===== src/rtl/mem_wb_stage.sv =====
// MEM/WB pipeline register: selects the write-back value, extracts big-endian
// sub-word loads, flags misaligned loads and counts retired instructions.
module mem_wb_stage #(
  parameter int DATA_W = 32,
  parameter int CNT_W  = 16
) (
  input  logic              clk,
  input  logic              reset,
  input  logic              in_valid,
  input  logic              in_reg_write,
  input  logic [4:0]        in_wr_reg,
  input  logic [1:0]        in_wb_sel,
  input  logic [DATA_W-1:0] in_alu_result,
  input  logic [DATA_W-1:0] in_mem_data,
  input  logic [DATA_W-1:0] in_pc_plus8,
  input  logic [1:0]        in_load_size,
  input  logic              in_load_unsigned,
  input  logic [1:0]        in_byte_off,
  input  logic              stall,
  input  logic              flush,
  output logic              RegWrite,
  output logic [4:0]        writeReg,
  output logic [DATA_W-1:0] writeData,
  output logic              wb_valid,
  output logic              misalign_err,
  output logic [CNT_W-1:0]  retired_cnt
);

  localparam logic [1:0] SEL_ALU  = 2'b00;
  localparam logic [1:0] SEL_LOAD = 2'b01;
  localparam logic [1:0] SEL_LINK = 2'b10;
  localparam logic [1:0] SIZE_HALF = 2'b01;
  localparam logic [1:0] SIZE_BYTE = 2'b10;

  logic              isWordLoad;
  logic              misaligned;
  logic [7:0]        loadByte;
  logic [15:0]       loadHalf;
  logic [DATA_W-1:0] loadValue;
  logic [DATA_W-1:0] captureData;
  logic              captureWrite;

  always_comb begin
    // The reserved size encoding behaves as a full word.
    isWordLoad = (in_load_size != SIZE_HALF) && (in_load_size != SIZE_BYTE);
    misaligned = in_valid && (in_wb_sel == SEL_LOAD) &&
                 (((in_load_size == SIZE_HALF) && in_byte_off[0]) ||
                  (isWordLoad && (in_byte_off != 2'b00)));

    case (in_byte_off)
      2'd0:    loadByte = in_mem_data[31:24];
      2'd1:    loadByte = in_mem_data[23:16];
      2'd2:    loadByte = in_mem_data[15:8];
      default: loadByte = in_mem_data[7:0];
    endcase
    loadHalf = in_byte_off[1] ? in_mem_data[15:0] : in_mem_data[31:16];

    case (in_load_size)
      SIZE_HALF: loadValue = in_load_unsigned ? {{(DATA_W-16){1'b0}}, loadHalf}
                                              : {{(DATA_W-16){loadHalf[15]}}, loadHalf};
      SIZE_BYTE: loadValue = in_load_unsigned ? {{(DATA_W-8){1'b0}}, loadByte}
                                              : {{(DATA_W-8){loadByte[7]}}, loadByte};
      default:   loadValue = in_mem_data;
    endcase

    case (in_wb_sel)
      SEL_ALU:  captureData = in_alu_result;
      SEL_LOAD: captureData = misaligned ? '0 : loadValue;
      SEL_LINK: captureData = in_pc_plus8;
      default:  captureData = '0;
    endcase

    captureWrite = in_valid && in_reg_write && (in_wr_reg != 5'd0) &&
                   !misaligned && (in_wb_sel != 2'b11);
  end

  always_ff @(posedge clk or negedge reset) begin
    if (!reset) begin
      RegWrite     <= 1'b0;
      writeReg     <= '0;
      writeData    <= '0;
      wb_valid     <= 1'b0;
      misalign_err <= 1'b0;
      retired_cnt  <= '0;
    end else if (flush) begin
      // Flush kills the instruction but leaves the retired count alone.
      RegWrite     <= 1'b0;
      writeReg     <= '0;
      writeData    <= '0;
      wb_valid     <= 1'b0;
      misalign_err <= 1'b0;
    end else if (stall) begin
      misalign_err <= 1'b0;
    end else begin
      RegWrite     <= captureWrite;
      writeReg     <= in_wr_reg;
      writeData    <= captureData;
      wb_valid     <= in_valid;
      misalign_err <= misaligned;
      if (in_valid)
        retired_cnt <= retired_cnt + {{(CNT_W-1){1'b0}}, 1'b1};
    end
  end

endmodule


===== config.mk =====
export PLATFORM = ihp-sg13g2
export DESIGN_NAME = mem_wb_stage
export DESIGN_NICKNAME = d
export VERILOG_FILES = /design/src/rtl/mem_wb_stage.sv
export SDC_FILE = /design/constraint.sdc
export NUM_CORES = 1
export LEC_CHECK = 0
export ABC_AREA = 1
export BUFFER_PORTS_ARGS = -buffer_cell sg13g2_buf_2
export CAP_MARGIN = 0
export CORE_MARGIN = 24
export CORE_UTILIZATION = 40
export CTS_BUF_LIST = sg13g2_buf_4 sg13g2_buf_8 sg13g2_buf_16
export CTS_CLUSTER_SIZE = 7
export DETAILED_ROUTE_END_ITERATION = 10
export PLACE_DENSITY = 0.78
export SLEW_MARGIN = 20
export SYNTH_ARGS = -nofsm -noshare
export SYNTH_HDL_FRONTEND = slang
export SYNTH_SLANG_ARGS = --single-unit
export TNS_END_PERCENT = 1

===== constraint.sdc =====
create_clock -name clk -period 3 [get_ports clk]
set_clock_uncertainty 0.05 [all_clocks]
set_input_delay 0.45 -clock clk [delete_from_list [all_inputs] [get_ports clk]]
set_output_delay 0.45 -clock clk [all_outputs]
set_load 0.02 [all_outputs]

# ---- After elaboration in Yosys (flattened, before gate mapping)
# Cells that the tools add are included.
dict set report classes {
  add_sub_neg 1
  eq_ne 10
  muxes 17
  bitwise 2
  reduce_logical 16
}
# op count
set op_table {}
lappend op_table {{2-to-1 mux 32 bit} 5}
lappend op_table {{one-hot mux 32 bit (3 select lines)} 1}
lappend op_table {{one-hot mux 32 bit (2 select lines)} 1}
lappend op_table {{one-hot mux 8 bit (3 select lines)} 1}
lappend op_table {{adder 16 x 1 -> 16 bit (second input constant)} 1}
lappend op_table {{2-to-1 mux 16 bit} 1}
lappend op_table {{2-to-1 mux 5 bit} 2}
lappend op_table {{logical AND 1 bit} 9}
lappend op_table {{equality test 2 x 1 -> 1 bit (second input constant)} 3}
lappend op_table {{equality test 2 bit (second input constant)} 3}
lappend op_table {{2-to-1 mux 1 bit} 6}
lappend op_table {{nonzero test 5 bit} 1}
lappend op_table {{zero test 2 bit} 2}
lappend op_table {{inequality test 2 x 1 -> 1 bit (second input constant)} 2}
lappend op_table {{inequality test 2 bit (second input constant)} 2}
lappend op_table {{AND reduction 3 bit} 1}
lappend op_table {{NOT 1 bit} 2}
lappend op_table {{nonzero test 2 bit} 1}
lappend op_table {{zero test 1 bit} 1}
lappend op_table {{logical OR 1 bit} 1}
dict set report word_totals {
  reg_bits 56
  in_bits 114
  output_inout_bits 56
  wordCells 52
}

# ---- Longest topological paths before layout
# Gate-level depths: netlist of the first run.
dict set report logic_depth {
  ltp_word 10
  ltp_mapped 12
  ltp_nobuf 11
}

# ---- Least setup slack after synthesis of the first run
# Ideal clock, no wire load.
dict set report synth_path {
  path_type {in2reg}
  startpoint {input in_valid}
  endpoint {register retired_cnt[15]}
  setup_ns 0.124
  arrival_ns 1.391
  required_time_ns 2.826
  setup_slack_ns 1.435
  cell_stages 8
  n_path_buf 0
  cell_sequence {inv_1 > nor3_2 > nand3_1 > nor3_2 > nand4_1 > nor3_2 > nand4_1 > xnor2_1}
}
dict set report synth_between {
  elab_chain_cells 1
}
# item line_no
set synth_lines {}
lappend synth_lines {{start, declared} 9} ;# input logic in_valid,
lappend synth_lines {{AND reduction 3 bit (no source line)} n/a}
lappend synth_lines {{end signal, assigned} 101} ;# retired_cnt <= retired_cnt + {{(CNT_W-1){1'b0}}, 1'b1};
lappend synth_lines {{end, declared} 26} ;# output logic [CNT_W-1:0] retired_cnt
# No other way between the ends.
# A chain may end at the register's enable or synchronous reset.

# ---- Worst setup path after layout of the first run
dict set report layout_path {
  startpoint {input in_byte_off[1]}
  endpoint {register writeData[13]}
}
dict set report layout_between {
  elab_chain_cells 8
  elab_cells_between_ends 16
  cone_classes {eq/ne: 2; mux: 9; reduce/logical: 5}
}
# item line_no
set layout_lines {}
lappend layout_lines {{start, declared} 18} ;# input logic [1:0] in_byte_off,
lappend layout_lines {{equality test 2 bit, or another cell as far along} 50} ;# case (in_byte_off)
lappend layout_lines {{one-hot mux 8 bit (3 select lines) / logical AND 1 bit (equally long branches)} {50, 48}}
lappend layout_lines {{2-to-1 mux 32 bit / logical OR 1 bit (equally long branches)} {61, 47}}
lappend layout_lines {{one-hot mux 32 bit (2 select lines) / logical AND 1 bit (equally long branches)} {58, 46}}
lappend layout_lines {{2-to-1 mux 32 bit *} 68} ;# SEL_LOAD: captureData = misaligned ? '0 : loadValue;
lappend layout_lines {{one-hot mux 32 bit (3 select lines) *} 66} ;# case (in_wb_sel)
lappend layout_lines {{2-to-1 mux 32 bit *} 92} ;# end else if (stall) begin
lappend layout_lines {{2-to-1 mux 32 bit *} 85} ;# end else if (flush) begin
lappend layout_lines {{end signal, assigned} 97} ;# writeData <= captureData;
lappend layout_lines {{end, declared} 23} ;# output logic [DATA_W-1:0] writeData,
# Mark *: on every way between the ends. The rest lies on a longest branch, timed or not. The select of a mux whose other input is x is not followed.

==> impl_metrics.py, run 1 <==
metrics = {
    "status": {
        "status": "completed",
    },
    "timing": {
        "setup-violations-final": 0,
        "worst_pin_slew_ns": 0.330,
        "slew_violations": 0,
        "rsz0062_at_grt": "no",
        "hold_viol_final": 0,
        "finalWorstSetupSlack_ns": 1.25,
        "period_share_pct": 58.2,
        "min_period_ns": 1.75,
        "holdWs_ns": 0.235,
        "fmax_ghz": 0.573,
        "drv_fanout": 0,
        "slew_headroom_pct": 86.8,
        "setup_tns_ns": 0,
    },
    "clock_network": {
        "cts.repair.resized": 0,
        "cts_tree": "done",
        "cts-root-buf": "buf_4",
        "cts_setup_buffers": 0,
        "cts-buffers-inserted": 9,
        "clock_latency_ns": 0.24,
        "clock_path_buffers": 2,
        "clkSlewWorstSetupHoldPaths_ns": 0.05,
        "htreeDepth": 3,
        "holdBufCountCts": 0,
        "cts_sinks": 56,
    },
    "synth": {
        "netlist_area_mm2": 0.00593,
        "yosys.area.top_type": "dfrbpq_1",
        "synth_seq_cells": 56,
        "yosys-top-cells-area": "dfrbpq_1 46%, o21ai_1 12%, nand2_1 7.3%",
        "ys_types": 22,
        "synth_nets": 543,
        "yosys_warnings": 1,
        "syn_inst": 429,
        "synth_top_area_share_pct": 46.3,
        "synth-seq-area-share_pct": 46.3,
        "syn_avg_cell_area_um2": 13.8,
    },
    "layout": {
        "regArea_mm2": 0.00274,
        "finalNetCount": 736,
        "area_growth_pct": 29.5,
        "fin_util_pct": 53.9,
        "num_antenna_cells": 0,
        "drive_gt1_share_pct": 30.6,
        "multiInputGateArea_mm2": 0.00263,
        "fillers": 850,
    },
    "global_route": {
        "gr-total-overflow": 0,
        "grt_use_total_pct": 8.45,
        "grt_max_degree": 9,
        "grt_pass1_wl_um": 26600,
        "grt_pass1_vias": 3738,
        "antenna_found_initial": 0,
    },
    "routing": {
        "drt-initial-drc-count": 250,
        "drc": 0,
        "wl_per_cell_um": 29.9,
        "dr.pass1.iters": 4,
        "routed_via_density": 5.90,
        "ant_nets": 0,
        "drt-total-wl_um": 18500,
        "num_vias": 3659,
        "wl_metal2_um": 9360,
        "dr_wl_metal3_um": 8450,
        "dr_wl_metal4_um": 725,
    },
    "floorplanning": {
        "design.core.area_mm2": 0.0142,
        "num_rows": 31,
        "start_util_pct": 41.7,
        "num_io_pins": 170,
        "die_area_mm2": 0.0288,
        "floorplan.die.height_um": 170,
        "nWellTaps": 0,
        "die_w_um": 170,
    },
    "worst_setup_path": {
        "cp_slowest_stage_delay_ns": 0.32,
        "crit_required_ns": 3.06,
        "cp_data_arrival_time_ns": 1.80,
        "path_delay_family": "simple AND/OR/NAND/NOR gates",
        "crit_top_cell": "o21ai_1",
        "crit_chain": "buf_2 > nor2_1 > nor3_1 > o21ai_1 > nand3_1 > buf_1 > o21ai_1 > nand2_1 > o21ai_1",
        "worstSetupPathType": "input port to register",
        "crit_fanout": 8,
        "cp-end-kind": "register",
        "cp.buffers_inverters": 2,
        "crit_path_start_kind": "input port",
        "cp_slowest_cell": "nand3_1",
    },
    "power_and_ir_drop": {
        "p_per_area_mw_per_mm2": 222,
        "p_sw_share_pct": 22.3,
        "p_comb_share_pct": 18.0,
        "power.share.clock_pct": 16.3,
        "seqPwrFrac_pct": 65.8,
        "p_switching_uw": 380,
        "p_leak_uw": 0.444,
        "internal-power_uw": 1320,
        "ir_drop_mv": 3.68,
    },
    "placement": {
        "portBuffers": 169,
        "hpwl_um": 15800,
        "gp_congestion": 0.608,
        "dp_slack_ns": 1.01,
    },
    "worst_hold_path": {
        "hold_path_class": "register to register",
    },
    "job": {
        "max_cap_viol_count": 0,
    },
}
layer usage:
layer   part of all wire (%)  global-route usage (%)  vias up
Metal5                     0                       0        -
Metal4                   3.9                       0        0
Metal3                    46                    13.6      118
Metal2                    50                    20.9     1668
Metal1                     -                       -     1873
power by group through the flow:
stage               clock, µW  combinational, µW  sequential [µW]
global route              308                337             1120
CTS                       279                306             1120
finish                    277                306             1120
detailed placement          0                305             1140
floorplan                   0                118             1160
global placement            0                298             1130
cell families (layout without fill, tap and decap cells):
group	Yosys count	in the layout	share of synthesized area, %
AND/OR/NAND/NOR	119	119	17.1
flip-flops	56	56	46.3
AO/OA/AOI/OAI	154	154	25.4
XOR/XNOR	8	8	1.96
buffers and inverters	92	283	9.28
flip-flops by register name, indices dropped and copies added, names as in the netlist:
name,flops
misalign_err,1
retired_cnt,16
RegWrite,1
writeData,32
wb_valid,1
writeReg,5
cells in the mapped netlist:
cell and number:
o21ai_1 81, inv_1 70, nand2_1 60, dfrbpq_1 56, a22oi_1 40, a21oi_1 26
buf_1 17, and2_1 15, nor2_1 13, nand3_1 9, a221oi_1 7, xnor2_1 7
nor3_2 6, buf_2 5, nand2_2 3, nand4_1 3, nor2_2 3, nor2b_1 3
nor3_1 2, and3_1 1, nand2b_1 1, xor2_1 1
cells in the final DEF, fill, tap and decap left out, types with 13 or more instances in the layout:
cell      netlist  layout
a21oi_1        26      26
and2_1         15      15
a22oi_1        40      40
o21ai_1        81      81
buf_2           5     169
buf_1          17      35
inv_1          70      70
nor2_1         13      13
nand2_1        60      60
dfrbpq_1       56      56
through the flow:
stage	instance area, µm²	power, µW	instances
6_report	7680	1700	620
5_1_grt	7680	1770	620
4_1_cts	7680	1700	620
3_5_place_dp	7550	1440	611
3_3_place_gp	7550	1430	611
2_1_floorplan	5930	1280	429
worst paths after layout:
kind	cells after the start	start	end	slack [ns]
max in group asynchronous	4	reset	writeData[13]$_DFFE_PN0P_	1.70
min	1	retired_cnt[15]$_DFFE_PN0P_	retired_cnt[15]$_DFFE_PN0P_	0.24
max	9	in_byte_off[1]	writeData[13]$_DFFE_PN0P_	1.25
min in group asynchronous	1	reset	retired_cnt[2]$_DFFE_PN0P_	0.38
min reg2reg	1	retired_cnt[15]$_DFFE_PN0P_	retired_cnt[15]$_DFFE_PN0P_	0.24
max reg2reg	9	retired_cnt[1]$_DFFE_PN0P_	retired_cnt[14]$_DFFE_PN0P_	1.46
final cells by class:
| cell class | instances | share of cell area [%] |
|---|---|---|
| flip-flops and latches | 56 | 35.7 |
| repair buffers | 204 | 23.3 |
| multi-input cells | 281 | 34.3 |
| inverters | 70 | 4.96 |
| clock buffers | 9 | 1.70 |
worst reg2reg max path, delay by kind of cell, from the launching register on:
family           cells  stage delay [ns]
and+or+nand+nor      9             1.13
DFF                  1             0.23
(Power assumes the default switching activity.)
==> inputs of run 2 (changes only) <==
Settings changed: ABC_AREA 1 to 0, PLACE_DENSITY 0.78 to 0.79.
Clock period 3 ns to 1.6 ns, I/O delays scaled along.
==> impl_metrics.py, run 2 <==
metrics = {
    "status": {
        "status": "completed",
    },
    "floorplanning": {
        "start_util_pct": 41.8,
        "nWellTaps": 0,
        "die_area_mm2": 0.0316,
        "num_rows": 33,
        "floorplan.die.height_um": 178,
        "num_io_pins": 170,
        "design.core.area_mm2": 0.0162,
        "die_w_um": 178,
    },
    "layout": {
        "reg_top3": "writeData x32, retired_cnt x16, writeReg x5",
        "drive_gt1_share_pct": 29.7,
        "mostFrequentLayoutCells": "169 x buf_2, 63 x nand2_1, 56 x dfrbpq_1",
        "largest_register_ffs": 32,
        "finalNetCount": 746,
        "layout_commonest_cell": "buf_2",
        "num_antenna_cells": 0,
        "regMostFlops": "writeData",
        "fin_util_pct": 52.1,
        "area_growth_pct": 24.8,
    },
    "placement": {
        "portBuffers": 169,
        "gp_congestion": 0.612,
        "hpwl_um": 17000,
    },
    "routing": {
        "num_vias": 3798,
        "dr.pass1.iters": 4,
        "routed_via_density": 6.03,
        "dr_wl_metal4_um": 814,
        "wl_metal2_um": 10300,
        "drt-initial-drc-count": 251,
        "ant_nets": 0,
        "highest_layer": "Metal5",
        "dr_wl_metal3_um": 8860,
        "drt-total-wl_um": 20000,
        "wl_per_cell_um": 31.8,
        "drc": 0,
    },
    "timing": {
        "worst_pin_slew_ns": 0.344,
        "rsz0062_at_grt": "no",
        "drv_fanout": 0,
        "slew_headroom_pct": 86.3,
        "holdWs_ns": 0.141,
        "hold_viol_final": 0,
        "slew_violations": 0,
        "fmax_ghz": 0.719,
        "period_share_pct": 87.0,
        "setup_tns_ns": 0,
        "min_period_ns": 1.39,
        "setup-violations-final": 0,
    },
    "synth": {
        "synth-seq-area-share_pct": 40.6,
        "netlist_area_mm2": 0.00675,
        "synthTopCellsByCount": "63 x nand2_1, 56 x dfrbpq_1, 45 x inv_1, 35 x a221oi_1, 34 x mux2_1",
        "synth_top_area_share_pct": 40.6,
        "syn_inst": 434,
        "synth_seq_cells": 56,
        "yosysMostFrequentCell": "nand2_1",
        "syn_avg_cell_area_um2": 15.6,
        "yosys_warnings": 1,
        "synth_nets": 548,
        "yosys.area.top_type": "dfrbpq_1",
        "ys_types": 32,
        "yosys_most_used_dff": "dfrbpq_1",
        "yosys-top-cells-area": "dfrbpq_1 41%, mux2_1 9.1%, a221oi_1 7.5%",
    },
    "global_route": {
        "gr-total-overflow": 0,
        "grt_use_total_pct": 8.32,
        "grt_pass1_vias": 3982,
        "grt_pass1_wl_um": 28700,
        "grt_max_degree": 9,
        "antenna_found_initial": 0,
    },
    "worst_setup_path": {
        "crit_chain": "nand4_1 > nor4_2 > and4_1 > nand4_1 > xnor2_1",
        "crit_required_ns": 1.67,
        "cp.buffers_inverters": 0,
        "cp_slowest_stage_delay_ns": 0.29,
        "path_delay_family": "simple AND/OR/NAND/NOR gates",
        "cp_slowest_cell": "and4_1",
        "crit_fanout": 5,
        "worstSetupPathType": "register to register",
        "cp-end-kind": "register",
        "crit_path_start_kind": "register",
        "cp_data_arrival_time_ns": 1.46,
        "crit_top_cell": "nand4_1",
    },
    "power_and_ir_drop": {
        "p_sw_share_pct": 22.1,
        "power.share.clock_pct": 15.6,
        "p_total_uw": 3260,
        "ir_drop_mv": 3.75,
        "p_comb_share_pct": 20.0,
        "p_switching_uw": 721,
        "p_per_area_mw_per_mm2": 387,
        "seqPwrFrac_pct": 64.4,
        "p_leak_uw": 0.525,
        "internal-power_uw": 2540,
    },
    "clock_network": {
        "holdBufCountCts": 0,
        "cts-buffers-inserted": 9,
        "clock_path_buffers": 2,
        "cts.repair.resized": 0,
        "cts_tree": "done",
        "clock_latency_ns": 0.24,
        "cts_setup_buffers": 0,
        "cts-root-buf": "buf_4",
        "cts_sinks": 56,
        "clkSlewWorstSetupHoldPaths_ns": 0.05,
        "htreeDepth": 3,
    },
    "worst_hold_path": {
        "hold_path_class": "input port to register",
    },
    "job": {
        "max_cap_viol_count": 0,
    },
}
## run 2: cells by family (layout without fill, tap and decap cells)
family | count (synthesis) | in the layout | share of synthesized area, %
buf+inv | 83 | 279 | 9.54
simple gates | 115 | 115 | 14.7
compound gates | 130 | 130 | 22.6
xor+xnor | 16 | 16 | 3.44
mux | 34 | 34 | 9.14
flops | 56 | 56 | 40.6
## run 2: metrics by stage
stage / area [µm²] / worst slack [ns] / std cells
finish: 8420 / 0.209 / 630
global route: 8420 / 0.0985 / 630
floorplan: 6750 / 0.308 / 434
global placement: 8290 / 0.177 / 621
detailed placement: 8290 / 0.0967 / 621
CTS: 8420 / 0.221 / 630
## run 2: power groups by stage
stage / clock network (µW) / registers [µW] / logic, µW
after floorplan: 0 / 2180 / 292
after global routing: 571 / 2110 / 710
after detailed placement: 0 / 2130 / 651
after CTS: 521 / 2100 / 654
final: 507 / 2100 / 652
after global placement: 0 / 2120 / 633
## run 2: path summary, 6_finish.rpt
kind	startpoint	slack [ns]	to	depth (start not counted)
max reg2reg	retired_cnt[1]$_DFFE_PN0P_	0.21	retired_cnt[11]$_DFFE_PN0P_	5
min reg2reg	retired_cnt[15]$_DFFE_PN0P_	0.24	retired_cnt[15]$_DFFE_PN0P_	1
max in group asynchronous	reset	0.80	writeData[23]$_DFFE_PN0P_	3
min in group asynchronous	reset	0.15	retired_cnt[14]$_DFFE_PN0P_	1
max	retired_cnt[1]$_DFFE_PN0P_	0.21	retired_cnt[11]$_DFFE_PN0P_	5
min	in_wr_reg[3]	0.14	writeReg[3]$_DFFE_PN0P_	3
## run 2: cell type report
type / count / area (µm²)
clock buffers: 9 / 131
fillers: 957 / 7750
inverters: 46 / 252
multi-input cells: 295 / 3360
flip-flops and latches: 56 / 2740
repair buffers: 224 / 1930
## run 2: metal layers
layer   GRT usage (%)  vias up
Metal2           21.4     1732
Metal5              0        -
Metal4              0        2
Metal1              -     1960
Metal3           12.8      104
## run 2: worst min-delay path, cell delays in order
cell      delay [ns]
buf_2           0.06
nand2b_1        0.04
a21oi_1         0.05
==> inputs of run 3 (changes only) <==
Settings changed: ABC_AREA 0 to 1, CTS_BUF_LIST sg13g2_buf_4 sg13g2_buf_8 sg13g2_buf_16 to not set, HOLD_SLACK_MARGIN set to 0.05, PLACE_DENSITY 0.79 to 0.81.
==> impl_metrics.py, run 3 (synthesis results as in run 1) <==
metrics = {
    "status": {
        "status": "completed",
    },
    "floorplanning": {
        "nWellTaps": 0,
        "num_rows": 31,
        "die_area_mm2": 0.0288,
        "start_util_pct": 41.7,
        "num_io_pins": 170,
        "design.core.area_mm2": 0.0142,
        "die_w_um": 170,
        "floorplan.die.height_um": 170,
    },
    "layout": {
        "area_growth_pct": 32.5,
        "num_antenna_cells": 0,
        "fin_area_mm2": 0.00786,
        "drive_gt1_share_pct": 31.1,
        "regMostFlops": "writeData",
        "largest_register_ffs": 32,
        "finalNetCount": 755,
        "stdcell_count": 639,
        "fillers": 835,
        "reg_top3": "writeData x32, retired_cnt x16, writeReg x5",
        "layout_commonest_cell": "buf_2",
        "mostFrequentLayoutCells": "173 x buf_2, 81 x o21ai_1, 70 x inv_1",
    },
    "timing": {
        "setup-violations-final": 0,
        "slew_headroom_pct": 81.3,
        "worst_pin_slew_ns": 0.469,
        "drv_fanout": 0,
        "rsz0062_at_grt": "no",
        "min_period_ns": 1.50,
        "setup_tns_ns": 0,
        "hold_viol_final": 0,
        "slew_violations": 0,
        "holdWs_ns": 0.131,
        "period_share_pct": 94.0,
        "fmax_ghz": 0.665,
    },
    "routing": {
        "routed_via_density": 5.88,
        "wl_per_cell_um": 30.0,
        "ant_nets": 0,
        "drc": 0,
        "num_vias": 3756,
        "drt-total-wl_um": 19200,
        "drt-initial-drc-count": 268,
        "dr.pass1.iters": 5,
    },
    "clock_network": {
        "htreeDepth": 3,
        "cts-root-buf": "buf_4",
        "clkSlewWorstSetupHoldPaths_ns": 0.05,
        "cts_sinks": 56,
        "cts-buffers-inserted": 9,
        "cts_tree": "done",
        "clock_path_buffers": 2,
        "clock_latency_ns": 0.24,
    },
    "worst_setup_path": {
        "worstSetupPathType": "register to register",
        "crit_path_start_kind": "register",
        "crit_required_ns": 1.67,
        "cp-end-kind": "register",
        "cp_data_arrival_time_ns": 1.57,
        "crit_fanout": 4,
    },
    "power_and_ir_drop": {
        "p_comb_share_pct": 18.5,
        "ir_drop_mv": 9.18,
        "power.share.clock_pct": 15.8,
        "p_sw_share_pct": 22.1,
        "p_per_area_mw_per_mm2": 408,
        "p_switching_uw": 707,
        "p_leak_uw": 0.436,
        "seqPwrFrac_pct": 65.7,
        "internal-power_uw": 2490,
    },
    "placement": {
        "place_area_mm2": 0.00769,
        "gp_congestion": 0.611,
        "portBuffers": 169,
        "dp_cells": 626,
        "hpwl_um": 16400,
    },
    "global_route": {
        "grt_max_degree": 9,
        "antenna_found_initial": 0,
        "grt_pass1_wl_um": 27000,
        "grt_pass1_vias": 3701,
        "grt_use_total_pct": 8.55,
        "gr-total-overflow": 0,
    },
    "worst_hold_path": {
        "hold_path_class": "input port to register",
    },
    "job": {
        "max_cap_viol_count": 0,
    },
}
==> run 3: cell count changes in the layout (fill, tap and decap cells not counted), sizes merged, moves of 14 or more <==
cell,before,now
and2,1,15
a221oi,35,7
inv,46,70
mux2,34,0
a22oi,18,40
nand2b,20,1
o21ai,20,81
a21o,32,0
==> run 3: power groups by stage <==
stage / Clock, µW / Sequential [µW] / Combinational [µW]
final: 506 / 2100 / 591
after global routing: 564 / 2110 / 644
after CTS: 519 / 2100 / 593
after detailed placement: 0 / 2130 / 591
after global placement: 0 / 2120 / 571
after floorplan: 0 / 2180 / 221
==> run 3: worst max-delay path, cell delays in order (launching register included) <==
cell      delay (ns)
dfrbpq_1        0.23
nor2b_1         0.16
nand3_1         0.17
nor3_2          0.16
nand4_1         0.22
nor3_2          0.15
nand4_1         0.13
xnor2_1         0.12
==> run 3: final timing paths <==
kind                                             start                     endpoint  slack (ns)  cells past startpoint
setup / recovery            retired_cnt[2]$_DFFE_PN0P_  retired_cnt[15]$_DFFE_PN0P_         0.1                      7
hold / removal                            in_wr_reg[2]      writeReg[2]$_DFFE_PN0P_        0.13                      3
setup reg to reg            retired_cnt[2]$_DFFE_PN0P_  retired_cnt[15]$_DFFE_PN0P_         0.1                      7
hold reg to reg            retired_cnt[15]$_DFFE_PN0P_  retired_cnt[15]$_DFFE_PN0P_        0.24                      1
max in group asynchronous                        reset    writeData[23]$_DFFE_PN0P_        0.83                      3
min in group asynchronous                        reset   retired_cnt[1]$_DFFE_PN0P_        0.17                      1
==> run 3: metal layers <==
metal | vias to the layer above | global-route usage (%) | wire length (µm)
Metal2 | 1698 | 21.3 | 9470
Metal4 | 2 | 0.313 | 1080
Metal1 | 1917 | - | -
Metal5 | - | 0 | 19
Metal3 | 139 | 13.5 | 8620
==> run 3: area by class of cell <==
cell class / count / area (µm²) / share of cell area [%]
inverter: 70 / 381 / 4.85
clock buffer: 9 / 131 / 1.66
sequential: 56 / 2750 / 35.0
timing repair buffer: 223 / 1960 / 25.0
multi-input combinational: 281 / 2630 / 33.5
==> run 3: repair_timing <==
item,CTS,global route
gates resized for setup,0,2
setup endpoints to repair,0,2
setup buffers,0,4
hold endpoints to repair,0,0
hold buffers,0,0
==> run 3: per-stage QoR <==
step	setup WS, ns	utilization [%]	total power [µW]
finish	0.0967	55.2	3200
global route	0.00570	55.2	3320
CTS	0.0533	55.0	3210
detailed placement	-0.00466	54.1	2720
global placement	0.0814	54.1	2690
floorplan	0.232	-	2400
